==> src/rtl/des_expand_xor_if.sv <==
// Handshake bundle for the DES expansion/key-mix stage.
// slave  : seen by des_expand_xor (accepts R/K/tag, presents E(R)^K)
// master : seen by whatever feeds the stage and drains its output
interface des_expand_xor_if #(
  parameter int TAG_W = 4
);
  logic             in_valid;
  logic             in_ready;
  logic [31:0]      in_r;
  logic [47:0]      in_k;
  logic [TAG_W-1:0] in_tag;
  logic             out_valid;
  logic             out_ready;
  logic [47:0]      out_sin;
  logic [TAG_W-1:0] out_tag;

  modport slave (
    input  in_valid, in_r, in_k, in_tag, out_ready,
    output in_ready, out_valid, out_sin, out_tag
  );

  modport master (
    output in_valid, in_r, in_k, in_tag, out_ready,
    input  in_ready, out_valid, out_sin, out_tag
  );
endinterface

==> src/rtl/des_expand_xor.sv <==
// DES round front end: expands the 32-bit right half R to 48 bits with the
// standard E table and XORs the round subkey, one registered stage.
// out_sin[47:42] feeds S1 ... out_sin[5:0] feeds S8; the tag rides along.
// Build option DES_EXPAND_XOR_SKID_EN: two-entry skid buffer with a
// registered in_ready. Without it a single output register is used and
// in_ready is !out_valid || out_ready.
module des_expand_xor #(
  parameter int TAG_W = 4
) (
  input  logic               clk,
  input  logic               rst_n,
  des_expand_xor_if.slave    bus
);

  // DES E table. DES bit b of R lives at in_r[32-b]; each 6-bit group j
  // takes DES bits 4j-4..4j+1 with bit 0 wrapping to 32 and 33 to 1.
  function automatic logic [47:0] expand(input logic [31:0] r);
    return {r[0], r[31:27],
            r[28:23],
            r[24:19],
            r[20:15],
            r[16:11],
            r[12:7],
            r[8:3],
            r[4:0], r[31]};
  endfunction

  logic [47:0]      in_sin;
  logic             accept;
  logic             pop;
  logic             ready;
  logic             main_valid;
  logic [47:0]      main_sin;
  logic [TAG_W-1:0] main_tag;

  assign in_sin = expand(bus.in_r) ^ bus.in_k;
  assign pop    = main_valid && bus.out_ready;
  assign accept = bus.in_valid && ready;

`ifdef DES_EXPAND_XOR_SKID_EN
  logic             skid_valid;
  logic [47:0]      skid_sin;
  logic [TAG_W-1:0] skid_tag;
  logic             ready_q;

  assign ready = ready_q;

  // Main register presents data; the skid register catches the one datum
  // that can arrive while main is stalled. ready_q mirrors "skid empty"
  // from a flop so out_ready never reaches in_ready combinationally.
  always_ff @(posedge clk or negedge rst_n) begin
    if (!rst_n) begin
      main_valid <= 1'b0;
      main_sin   <= '0;
      main_tag   <= '0;
      skid_valid <= 1'b0;
      skid_sin   <= '0;
      skid_tag   <= '0;
      ready_q    <= 1'b1;
    end else if (pop && skid_valid) begin
      main_sin   <= skid_sin;
      main_tag   <= skid_tag;
      skid_valid <= 1'b0;
      ready_q    <= 1'b1;
    end else if (pop) begin
      main_valid <= accept;
      if (accept) begin
        main_sin <= in_sin;
        main_tag <= bus.in_tag;
      end
    end else if (accept) begin
      if (!main_valid) begin
        main_valid <= 1'b1;
        main_sin   <= in_sin;
        main_tag   <= bus.in_tag;
      end else begin
        skid_valid <= 1'b1;
        skid_sin   <= in_sin;
        skid_tag   <= bus.in_tag;
        ready_q    <= 1'b0;
      end
    end
  end
`else
  assign ready = !main_valid || bus.out_ready;

  // Single output register: load on accept, empty when drained with
  // nothing arriving; data bits only move on accept so stalls hold.
  always_ff @(posedge clk or negedge rst_n) begin
    if (!rst_n) begin
      main_valid <= 1'b0;
      main_sin   <= '0;
      main_tag   <= '0;
    end else if (accept) begin
      main_valid <= 1'b1;
      main_sin   <= in_sin;
      main_tag   <= bus.in_tag;
    end else if (pop) begin
      main_valid <= 1'b0;
    end
  end
`endif

  assign bus.in_ready  = ready;
  assign bus.out_valid = main_valid;
  assign bus.out_sin   = main_sin;
  assign bus.out_tag   = main_tag;

endmodule

==> src/flat_wrapper.sv <==
// flat-port wrapper written by rule: the top's interface ports become plain ports
module des_expand_xor_flat 
#(
  parameter int TAG_W = 4
)
  (clk, rst_n, bus_in_valid, bus_in_r, bus_in_k, bus_in_tag, bus_out_ready, bus_in_ready, bus_out_valid, bus_out_sin, bus_out_tag);
  des_expand_xor_if #(.TAG_W(TAG_W)) bus_i ();
  input  logic clk;
  input  logic rst_n;
  input wire logic [$bits(bus_i.in_valid)-1:0] bus_in_valid;
  input wire logic [$bits(bus_i.in_r)-1:0] bus_in_r;
  input wire logic [$bits(bus_i.in_k)-1:0] bus_in_k;
  input wire logic [$bits(bus_i.in_tag)-1:0] bus_in_tag;
  input wire logic [$bits(bus_i.out_ready)-1:0] bus_out_ready;
  output wire logic [$bits(bus_i.in_ready)-1:0] bus_in_ready;
  output wire logic [$bits(bus_i.out_valid)-1:0] bus_out_valid;
  output wire logic [$bits(bus_i.out_sin)-1:0] bus_out_sin;
  output wire logic [$bits(bus_i.out_tag)-1:0] bus_out_tag;
  assign bus_i.in_valid = bus_in_valid;
  assign bus_i.in_r = bus_in_r;
  assign bus_i.in_k = bus_in_k;
  assign bus_i.in_tag = bus_in_tag;
  assign bus_i.out_ready = bus_out_ready;
  assign bus_in_ready = bus_i.in_ready;
  assign bus_out_valid = bus_i.out_valid;
  assign bus_out_sin = bus_i.out_sin;
  assign bus_out_tag = bus_i.out_tag;
  des_expand_xor #(.TAG_W(TAG_W)) u_core (.clk(clk), .rst_n(rst_n), .bus(bus_i));
endmodule
==> config.mk <==
export PLATFORM = asap7
export DESIGN_NAME = des_expand_xor_flat
export DESIGN_NICKNAME = d
export VERILOG_FILES = /design/src/rtl/des_expand_xor_if.sv /design/src/rtl/des_expand_xor.sv /design/src/flat_wrapper.sv
export SDC_FILE = /design/constraint.sdc
export NUM_CORES = 1
export LEC_CHECK = 0
export ABC_AREA = 1
export BUFFER_PORTS_ARGS = -buffer_cell BUFx2_ASAP7_75t_R
export CORE_MARGIN = 1
export CORE_UTILIZATION = 50
export CORNER = WC
export DETAILED_ROUTE_END_ITERATION = 10
export PLACE_DENSITY = 0.92
export SYNTH_ARGS = -nofsm -noshare
export SYNTH_HDL_FRONTEND = slang
export SYNTH_SLANG_ARGS = --single-unit
==> constraint.sdc <==
# times in ps, capacitances in fF
create_clock -name clk -period 505 [get_ports clk]
set_input_delay 0 -clock clk [delete_from_list [all_inputs] [get_ports clk]]
set_output_delay 0 -clock clk [all_outputs]
set_load 10 [all_outputs]
Word-level counts from Yosys, hierarchy flattened

Index checks and enable logic that the tools add are counted.

Memories: 0
Latch bits: 0
Register bits: 53
Memory bits (read-only): 0
RAM bits: 0
Input port bits: 88
Word-level logic and storage cells: 11
Output and inout port bits: 54

Multiply operators: 0
Div/mod/pow operators: 0
Equal/unequal tests: 0
Multiplexer cells: 2
Bitwise logic cells: 1
Add/subtract/negate cells: 0
Order comparisons: 0
Reductions and logical operators: 5
Shift-type cells: 0

Operator list:

| operator           | count |
|---|---|
| 48-bit XOR         | 1 |
| 1-bit logical AND  | 2 |
| 1-bit 2-to-1 mux   | 2 |
| 2-bit nonzero test | 1 |
| 1-bit zero test    | 1 |
| 1-bit logical OR   | 1 |

Depth between registers and ports, before layout

Gate-level depths: netlist (run 1).

Depth after elaboration: 4
Gate-level depth with buffers: 4
Depth with buffers taken out: 3

Worst setup path after synthesis (run 1)

OpenSTA, ideal clock, no wires.

Path type: reg-to-reg
Start: register u_core.main_valid (netlist: u_core.bus.out_valid)
End: register u_core.main_valid (netlist: u_core.bus.out_valid)
Setup time: 41.0 ps
Setup slack: 193.5 ps
Clock period less this slack: 311.5 ps
Stages on the path, launching flop included: 4
Data arrival time: 270.5 ps
Required time: 464.0 ps
Buffers on the path: 0
Cells stage by stage: DFFASRHQNx1 > NOR2x2 > INVx1 > NAND2x1

Cells in the longest elaborated chain, start to end: 4
Elaborated cells between the ends (all ways): 6
Classes of those cells: 1 x mux; 5 x reduce/logical

RTL lines:

| element                                                       | line                 | source |
|---|---|---|
| from (decl)                                                   | des_expand_xor.sv:32 | `logic main_valid;` |
| from (signal assigned)                                        | des_expand_xor.sv:91 | `main_valid <= 1'b0;` |
| from (signal assigned)                                        | des_expand_xor.sv:95 | `main_valid <= 1'b1;` |
| from (signal assigned)                                        | des_expand_xor.sv:99 | `main_valid <= 1'b0;` |
| 1-bit zero test *                                             | des_expand_xor.sv:85 | `assign ready = !main_valid \|\| bus.out_ready;` |
| 1-bit logical OR *                                            | des_expand_xor.sv:85 |  |
| net bus_in_ready                                              | flat_wrapper.sv:15   | `output wire logic [$bits(bus_i.in_ready)-1:0] bus_in_ready;` |
| 1-bit logical AND *                                           | des_expand_xor.sv:38 | `assign accept = bus.in_valid && ready;` |
| 1-bit 2-to-1 mux / 2-bit nonzero test (equally long branches) | --                   |  |

The timed path passes the listed nets; every way through them passes the cells marked *.
A chain may end at the register's enable or synchronous reset.

Final worst setup path (run 1)

Start: register u_core.main_valid (netlist: u_core.bus.out_valid)
End: register u_core.main_sin[20] (netlist: u_core.bus.out_sin[20])

Cells in the longest elaborated chain, start to end: 3

RTL lines:

| element              | line                 | source |
|---|---|---|
| 1-bit zero test      | des_expand_xor.sv:85 |  |
| 1-bit logical OR     | des_expand_xor.sv:85 |  |
| 1-bit logical AND    | des_expand_xor.sv:38 |  |
| to (signal assigned) | des_expand_xor.sv:96 | `main_sin <= in_sin;` |
| to (decl)            | des_expand_xor.sv:33 | `logic [47:0] main_sin;` |

Every way passes these cells.

==> flow_metrics.env, run 1 <==
export IMPL_status="finished, violations left"
export IMPL_violations="hold timing"
export IMPL_r2r_start="u_core.bus.out_valid"
export IMPL_holdCritPathClass="primary input to asynchronous set/reset pin"
export IMPL_start_util_pct=51.8
export IMPL_placementRows=34
export IMPL_cpPeakStageDelay_ps=131
export IMPL_via_count=4550
export IMPL_drt_pass1_iter_count=4
export IMPL_cts_tree="done"
export IMPL_path_common_cell="OAI21x1"
export IMPL_power_density_nw_per_um2=4560
export IMPL_clock_sinks=53
export IMPL_worstSkewPairLatency_ps=87
export IMPL_grt_pass1_wl_microns=1800
export IMPL_cp_top_family="flip-flops"
export IMPL_regArea_sq_um=20.1
export IMPL_drv_slew=0
export IMPL_path_cells="NOR2x2, BUFx5, OAI21x1, OAI21x1, BUFx2"
export IMPL_drv_cap=0
export IMPL_cts_buffers=5
export IMPL_syn_to_final_growth_pct=70.1
export IMPL_path_clk_slew_ps=74
export IMPL_syn_area_per_cell_sq_um=0.158
export IMPL_die_w_microns=11.5
export IMPL_crit_fanout=18
export IMPL_grt_max_degree=36
export IMPL_place_hpwl_microns=772
export IMPL_critPathRequiredTime_ps=565
export IMPL_drt_iter0_drc=92
export IMPL_total_power_mw=0.348
export IMPL_end_kind="register"
export IMPL_r2r_slack_ps=84
export IMPL_worstRegToRegCells=5
export IMPL_rsz0062_at_grt="false"
export IMPL_post_route_period_util_pct=83.3
export IMPL_yosysUniqueCellTypes=11
export IMPL_fin_nets=805
export IMPL_final_hold_violation_count=4
export IMPL_drcViolationCount=0
export IMPL_gp_congestion=0.525
export IMPL_synth_area_leaders="DFFASRHQNx1 (45%), OAI21x1 (27%), XNOR2x2 (17%), INVx1 (5.6%), BUFx6f (3.2%)"
export IMPL_drive_gt1_share_pct=62.4
export IMPL_slew_headroom_pct=25.4
export IMPL_ys_ff_latch=53
export IMPL_fp_dieArea_sq_um=132
export IMPL_routed_via_density=5.79
export IMPL_final_util_pct=88.1
export IMPL_grt_overflow_total=0
export IMPL_grt_use_total_pct=10.5
export IMPL_whs_ps=-1.42
export IMPL_boundaryPins=142
export IMPL_yosys_area_top_type="DFFASRHQNx1"
export IMPL_finalWorstPathRequiredPeriod_ps=421
export IMPL_root_buffer="BUFx2"
export IMPL_reg2reg_to="u_core.bus.out_sin[20]"
export IMPL_die_h_microns=11.5
export IMPL_wl_per_cell_microns=1.90
export IMPL_wl_microns=1490
export IMPL_h_tree_depth=2
export IMPL_nFillCells=293
export IMPL_synthCells=284
export IMPL_cp_data_arrival_time_ps=481
export IMPL_antennaDiodeCount=0
export IMPL_leakage_nw=745
export IMPL_multi_input_area_sq_um=20.2
export IMPL_setup_viol=0
export IMPL_port_buffers=141
export IMPL_grt_pass1_vias=3770
export IMPL_crit_buf_inv=2
export IMPL_netlist_area_leader_share_pct=44.7
export IMPL_ys_seq_area_share_pct=44.7
export IMPL_ctsResizeCount=0
export IMPL_fmax_ghz=2.38
export IMPL_tns_ps=0
export IMPL_skew_ps=10.6
export IMPL_path_class="register to register"
export IMPL_peakVddDrop_v=0.00205
export IMPL_synth_area_sq_um=44.9
export IMPL_core_area_sq_um=86.8
export IMPL_drtAntennaViolNets=0
export IMPL_synth_warnings=1
export IMPL_tightest_slew_ps=239
export IMPL_cts_buffer_depth=2
export IMPL_cpMaxStageDelayCell="DFFASRHQNx1"
export IMPL_start_kind="register"
[cell families after synthesis]
family	count (synthesis)	share of synthesized area (%)
XOR/XNOR	48	17.1
other	1	0.0974
buffers and inverters	75	10.3
AND/OR/NAND/NOR	2	0.519
AO/OA/AOI/OAI	105	27.3
flip-flops	53	44.7
[registers in the layout (all words and copies together), names as in the netlist]
register and flops:
u_core.bus.out_sin 48, u_core.bus.out_tag 4, u_core.bus.out_valid 1
[routing by layer]
metal / track usage, % / part of all wire [%] / vias to the layer above / wire length (microns)
M5: 4.20 / 6.6 / 0 / 98
M6: 0 / 0 / 0 / 0
M4: 4.30 / 11 / 95 / 171
M1: - / - / 1693 / -
M3: 22.4 / 54 / 405 / 808
M2: 20.4 / 28 / 2357 / 415
M7: 0 / 0 / - / 0
[report_power, final]
group | internal (mW) | switching (mW) | total (mW)
Combinational | 0.0760 | 0.126 | 0.202
Sequential | 0.0987 | 0.00505 | 0.104
Clock | 0.0125 | 0.0294 | 0.0418
Total | 0.187 | 0.160 | 0.348
[final cells by class]
type | instances | area share (%)
tie cells | 53 | 3.03
flip-flops and latches | 53 | 26.3
inverters | 59 | 3.42
clock buffers | 8 | 0.763
multi-input cells | 155 | 26.4
repair buffers | 390 | 37.5
well taps | 68 | 2.60
[worst max-delay path by stage]
stage,startpoint,endpoint,depth (start not counted)
floorplan,u_core.bus.out_valid,u_core.bus.out_valid,3
global placement,u_core.bus.out_valid,u_core.bus.out_sin[31],4
detailed placement,u_core.bus.out_valid,u_core.bus.out_sin[31],4
CTS,u_core.bus.out_valid,bus_in_ready,3
global route,u_core.bus.out_valid,u_core.bus.out_sin[20],5
finish,u_core.bus.out_valid,u_core.bus.out_sin[20],5
[what timing repair did]
| item | CTS | global route |
|---|---|---|
| hold endpoints to repair | 86 | 82 |
| setup buffers | 0 | 0 |
| hold buffers | 111 | 132 |
[cells in the final DEF (no fill, tap or decap)]
master         n
BUFx2        394
OAI21x1      105
INVx1         58
DFFASRHQNx1   53
TIEHIx1       53
XNOR2x2       48
BUFx6f         2
NOR2x2         1
INVx3          1
NAND2x1        1
BUFx3          1
BUFx5          1
[synthesized netlist by cell type]
| cell | n |
|---|---|
| BUFx3 | 5 |
| BUFx6f | 10 |
| XNOR2x2 | 48 |
| INVx2 | 1 |
| OAI21x1 | 105 |
| DFFASRHQNx1 | 53 |
| NAND2x1 | 1 |
| BUFx4f | 1 |
| NOR2x2 | 1 |
| TIEHIx1 | 1 |
| INVx1 | 58 |
[through the flow]
step	setup WS, ps	instances	hold WS (ps)	area, sq um
3_3_place_gp	145	535	31.3	58.1
4_1_cts	96.5	654	-56.9	66.8
3_5_place_dp	136	535	32.0	58.1
6_report	84.3	786	-1.42	76.4
2_1_floorplan	193	336	-28.2	47.2
5_1_grt	79.2	786	2.68	76.4
[worst register-to-register path, delay by kind of cell, from the launching register on]
family                 cells  stage delay [ps]
AND/OR/NAND/NOR            1               83
flip-flops                 1              131
buffers and inverters      2              128
AO/OA/AOI/OAI              2               52
(Power assumes the default switching activity.)
==> run 2, diff against run 1 <==
Settings changed: CORE_UTILIZATION 50 to 45, PLACE_DENSITY 0.92 to 0.88.
Clock period 505 ps to 380 ps, I/O delays scaled along.
==> flow_metrics.env, run 2 (same netlist as run 1, synthesis figures left out) <==
export IMPL_skew_ps=9.56
export IMPL_fmax_ghz=2.78
export IMPL_grt_use_total_pct=9.62
export IMPL_final_util_pct=80.1
export IMPL_gp_congestion=0.533
export IMPL_core_area_sq_um=96.6
export IMPL_routed_via_density=5.69
export IMPL_drv_cap=0
export IMPL_wl_per_cell_microns=1.75
export IMPL_final_hold_violation_count=0
export IMPL_syn_to_final_growth_pct=72.2
export IMPL_leakage_nw=763
export IMPL_critPathRequiredTime_ps=380
export IMPL_grt_overflow_total=0
export IMPL_drt_iter0_drc=56
export IMPL_slew_headroom_pct=44.0
export IMPL_path_class="register to primary output"
export IMPL_final_common_cell="BUFx2"
export IMPL_worstSkewPairLatency_ps=86
export IMPL_start_util_pct=46.5
export IMPL_crit_fanout=27
export IMPL_dp_slack_ps=67.0
export IMPL_worstRegToRegCells=5
export IMPL_mostFrequentLayoutCells="BUFx2 (391), OAI21x1 (105), INVx1 (58)"
export IMPL_cts_buffer_depth=2
export IMPL_wl_microns=1390
export IMPL_largest_register_ffs=48
export IMPL_reg2reg_to="u_core.bus.out_sin[38]"
export IMPL_start_kind="register"
export IMPL_peakVddDrop_v=0.00365
export IMPL_placementRows=36
export IMPL_grt_pass1_vias=3915
export IMPL_path_clk_slew_ps=72
export IMPL_fin_nets=808
export IMPL_tns_ps=0
export IMPL_drv_slew=0
export IMPL_holdCritPathClass="primary input to asynchronous set/reset pin"
export IMPL_clock_sinks=53
export IMPL_h_tree_depth=2
export IMPL_post_route_period_util_pct=94.6
export IMPL_wl_m2_microns=382
export IMPL_setup_viol=0
export IMPL_numPlacedInstances=540
export IMPL_end_kind="primary output"
export IMPL_fin_area_sq_um=77.3
export IMPL_boundaryPins=142
export IMPL_grt_pass1_wl_microns=1820
export IMPL_drive_gt1_share_pct=62.6
export IMPL_cts_buffers=5
export IMPL_grt_max_degree=43
export IMPL_r2r_start="u_core.bus.out_valid"
export IMPL_fp_dieArea_sq_um=144
export IMPL_r2r_slack_ps=22
export IMPL_rsz0062_at_grt="false"
export IMPL_total_power_mw=0.478
export IMPL_power_density_nw_per_um2=6180
export IMPL_die_h_microns=12.0
export IMPL_cp_data_arrival_time_ps=359
export IMPL_die_w_microns=12.0
export IMPL_finalWorstPathRequiredPeriod_ps=359
export IMPL_final_cells=793
export IMPL_antennaDiodeCount=0
export IMPL_placed_cell_area_sq_um=58.4
export IMPL_root_buffer="BUFx2"
export IMPL_whs_ps=6.24
export IMPL_cts_tree="done"
export IMPL_layout_setup_ws_ps=20.6
export IMPL_tightest_slew_ps=179
export IMPL_routed_wl_m3_microns=763
export IMPL_drcViolationCount=0
export IMPL_place_hpwl_microns=750
export IMPL_port_buffers=141
export IMPL_top_layer="M7"
export IMPL_drt_pass1_iter_count=4
export IMPL_via_count=4509
export IMPL_status="finished, final reports clean"
export IMPL_drtAntennaViolNets=0
export IMPL_wl_m4_microns=142
-- run 2: cell count changes in the layout (fill, tap and decap cells not counted) --
cell    before  now
BUFx2      394  391
BUFx10       0    2
BUFx6f       2    4
BUFx8        0    2
-- run 2: cell type report --
class,count,area (sq um)
well taps,72,2.10
multi-input cells,155,20.2
fillers,394,19.2
flip-flops and latches,53,20.1
inverters,59,2.61
repair buffers,393,29.1
clock buffers,8,0.919
tie cells,53,2.32
-- run 2: per-layer routing --
| metal | GRT usage, % | up-vias |
|---|---|---|
| M7 | 0 | - |
| M6 | 0 | 2 |
| M5 | 4.57 | 2 |
| M4 | 4.24 | 91 |
| M3 | 20.5 | 368 |
| M2 | 17.7 | 2347 |
| M1 | - | 1699 |
-- run 2: worst max-delay path, stage by stage, from the launching register on --
cell and delay [ps]:
DFFASRHQNx1 113, NOR2x2 28, BUFx10 48, INVx1 35
BUFx6f 42
-- run 2: power breakdown --
group / internal (mW) / leakage (nW) / switching [mW]
logic: 0.102 / 624 / 0.165
registers: 0.131 / 124 / 0.00649
clock network: 0.0332 / 15.6 / 0.0394
total: 0.266 / 763 / 0.211
-- run 2: worst max-delay path by stage --
| stage | start | to | slack [ps] | cells past startpoint |
|---|---|---|---|---|
| floorplan | u_core.bus.out_valid | u_core.bus.out_valid | 68 | 3 |
| global placement | u_core.bus.out_valid | u_core.bus.out_sin[8] | 72 | 4 |
| detailed placement | u_core.bus.out_valid | u_core.bus.out_sin[7] | 67 | 4 |
| CTS | u_core.bus.out_valid | bus_in_ready | 0.6 | 4 |
| global route | u_core.bus.out_valid | bus_in_ready | 2 | 4 |
| finish | u_core.bus.out_valid | bus_in_ready | 21 | 4 |
-- run 2: what timing repair did --
item                       CTS  global route
resized for setup            2             3
setup endpoints to repair    1             1
hold buffers               112           132
hold endpoints to repair    78            48
setup buffers                1             0
==> run 3, diff against run 2 <==
--- a/constraint.sdc
+++ b/constraint.sdc
@@ -4,2 +4,2 @@
 set_output_delay 0 -clock clk [all_outputs]
-set_load 10 [all_outputs]
+set_load 2 [all_outputs]
==> flow_metrics.env, run 3 (same netlist as run 1, synthesis figures left out) <==
export IMPL_critPathRequiredTime_ps=380
export IMPL_final_util_pct=80.1
export IMPL_cts_buffers=5
export IMPL_tightest_slew_ps=184
export IMPL_tns_ps=0
export IMPL_drt_iter0_drc=45
export IMPL_mostFrequentLayoutCells="BUFx2 (394), OAI21x1 (105), INVx1 (58)"
export IMPL_place_hpwl_microns=771
export IMPL_drtAntennaViolNets=0
export IMPL_antennaDiodeCount=0
export IMPL_path_clk_slew_ps=72
export IMPL_port_buffers=141
export IMPL_wl_microns=1350
export IMPL_syn_to_final_growth_pct=72.2
export IMPL_setup_viol=0
export IMPL_fp_dieArea_sq_um=144
export IMPL_grt_use_total_pct=9.64
export IMPL_clock_sinks=53
export IMPL_grt_pass1_wl_microns=1820
export IMPL_wl_per_cell_microns=1.70
export IMPL_path_cells="NOR2x2, INVx1, BUFx2"
export IMPL_finalWorstPathRequiredPeriod_ps=359
export IMPL_final_hold_violation_count=1
export IMPL_boundaryPins=142
export IMPL_final_cells=796
export IMPL_leakage_nw=762
export IMPL_layout_setup_ws_ps=20.8
export IMPL_fmax_ghz=2.78
export IMPL_root_buffer="BUFx2"
export IMPL_drv_cap=0
export IMPL_cpMaxStageDelayCell="DFFASRHQNx1"
export IMPL_grt_max_degree=39
export IMPL_core_area_sq_um=96.6
export IMPL_via_count=4406
export IMPL_cts_buffer_depth=2
export IMPL_start_util_pct=46.5
export IMPL_whs_ps=-0.896
export IMPL_gp_congestion=0.537
export IMPL_drive_gt1_share_pct=62.7
export IMPL_crit_fanout=11
export IMPL_placementRows=36
export IMPL_numPlacedInstances=542
export IMPL_h_tree_depth=2
export IMPL_start_kind="register"
export IMPL_status="finished, violations left"
export IMPL_violations="hold timing"
export IMPL_grt_overflow_total=0
export IMPL_cp_data_arrival_time_ps=359
export IMPL_routed_via_density=5.54
export IMPL_slew_headroom_pct=42.7
export IMPL_cts_tree="done"
export IMPL_dp_slack_ps=61.2
export IMPL_ctsResizeCount=0
export IMPL_peakVddDrop_v=0.00264
export IMPL_final_common_cell="BUFx2"
export IMPL_fin_nets=811
export IMPL_end_kind="primary output"
export IMPL_post_route_period_util_pct=94.5
export IMPL_grt_pass1_vias=3906
export IMPL_skew_ps=7.84
export IMPL_worstSkewPairLatency_ps=85
export IMPL_die_h_microns=12.0
export IMPL_rsz0062_at_grt="false"
export IMPL_path_class="register to primary output"
export IMPL_drt_pass1_iter_count=4
export IMPL_die_w_microns=12.0
export IMPL_largest_register_ffs=48
export IMPL_drcViolationCount=0
export IMPL_power_density_nw_per_um2=5150
export IMPL_holdCritPathClass="primary input to register"
export IMPL_drv_slew=0
export IMPL_cpPeakStageDelay_ps=130
==> run 3: routing by layer <==
metal	part of all wire [%]	up-vias	track usage [%]	wire length, microns
M1	-	1705	-	-
M2	29	2291	17.4	392
M3	55	323	21.3	738
M4	9.5	87	3.91	128
M5	6.7	0	4.38	91
M6	0	0	0	0
M7	0	-	0	0
==> run 3: final timing paths <==
path,startpoint,endpoint,slack [ps],depth (start not counted)
hold / removal,bus_in_r[11],u_core.bus.out_sin[16],-0.9,5
hold reg to reg,u_core.bus.out_sin[42],u_core.bus.out_sin[42],118,4
setup / recovery,u_core.bus.out_valid,bus_in_ready,21,3
min in group asynchronous,rst_n,u_core.bus.out_sin[42],30,6
max in group asynchronous,rst_n,u_core.bus.out_sin[0],269,6
setup reg to reg,u_core.bus.out_valid,u_core.bus.out_sin[2],24,5
==> run 3: what timing repair did <==
action	CTS	global route
hold buffers	112	133
setup buffers	0	1
endpoints found under the hold margin	79	50
endpoints found under the setup margin	0	1
==> run 3: power breakdown <==
group	internal (mW)	switching [mW]	total [mW]	leakage, nW
Clock	0.0214	0.0414	0.0628	11.1
Sequential	0.131	0.00640	0.138	124
Combinational	0.102	0.0959	0.198	627
Total	0.254	0.144	0.399	762
==> run 3: through the flow <==
step	hold WS (ps)	cell area (sq um)	total power, mW
floorplan	-28.2	47.2	0.236
global placement	31.5	58.7	0.280
detailed placement	32.4	58.7	0.282
CTS	-62.0	67.6	0.367
global route	-7.29	77.3	0.413
finish	-0.896	77.3	0.399
==> run 3: critical path, delay by kind of cell, from the launching register on <==
kind / cells / cell delay (ps)
buffers and inverters: 2 / 79
DFF: 1 / 130
and+or+nand+nor: 1 / 64
==> run 3: layout make-up <==
class / count / area [sq um]
tie: 53 / 2.32
inverter: 59 / 2.61
tap: 72 / 2.10
clock inverter: 2 / 0.146
fill: 393 / 19.2
sequential: 53 / 20.1
timing repair buffer: 396 / 29.3
multi-input combinational: 155 / 20.2
clock buffer: 6 / 0.569
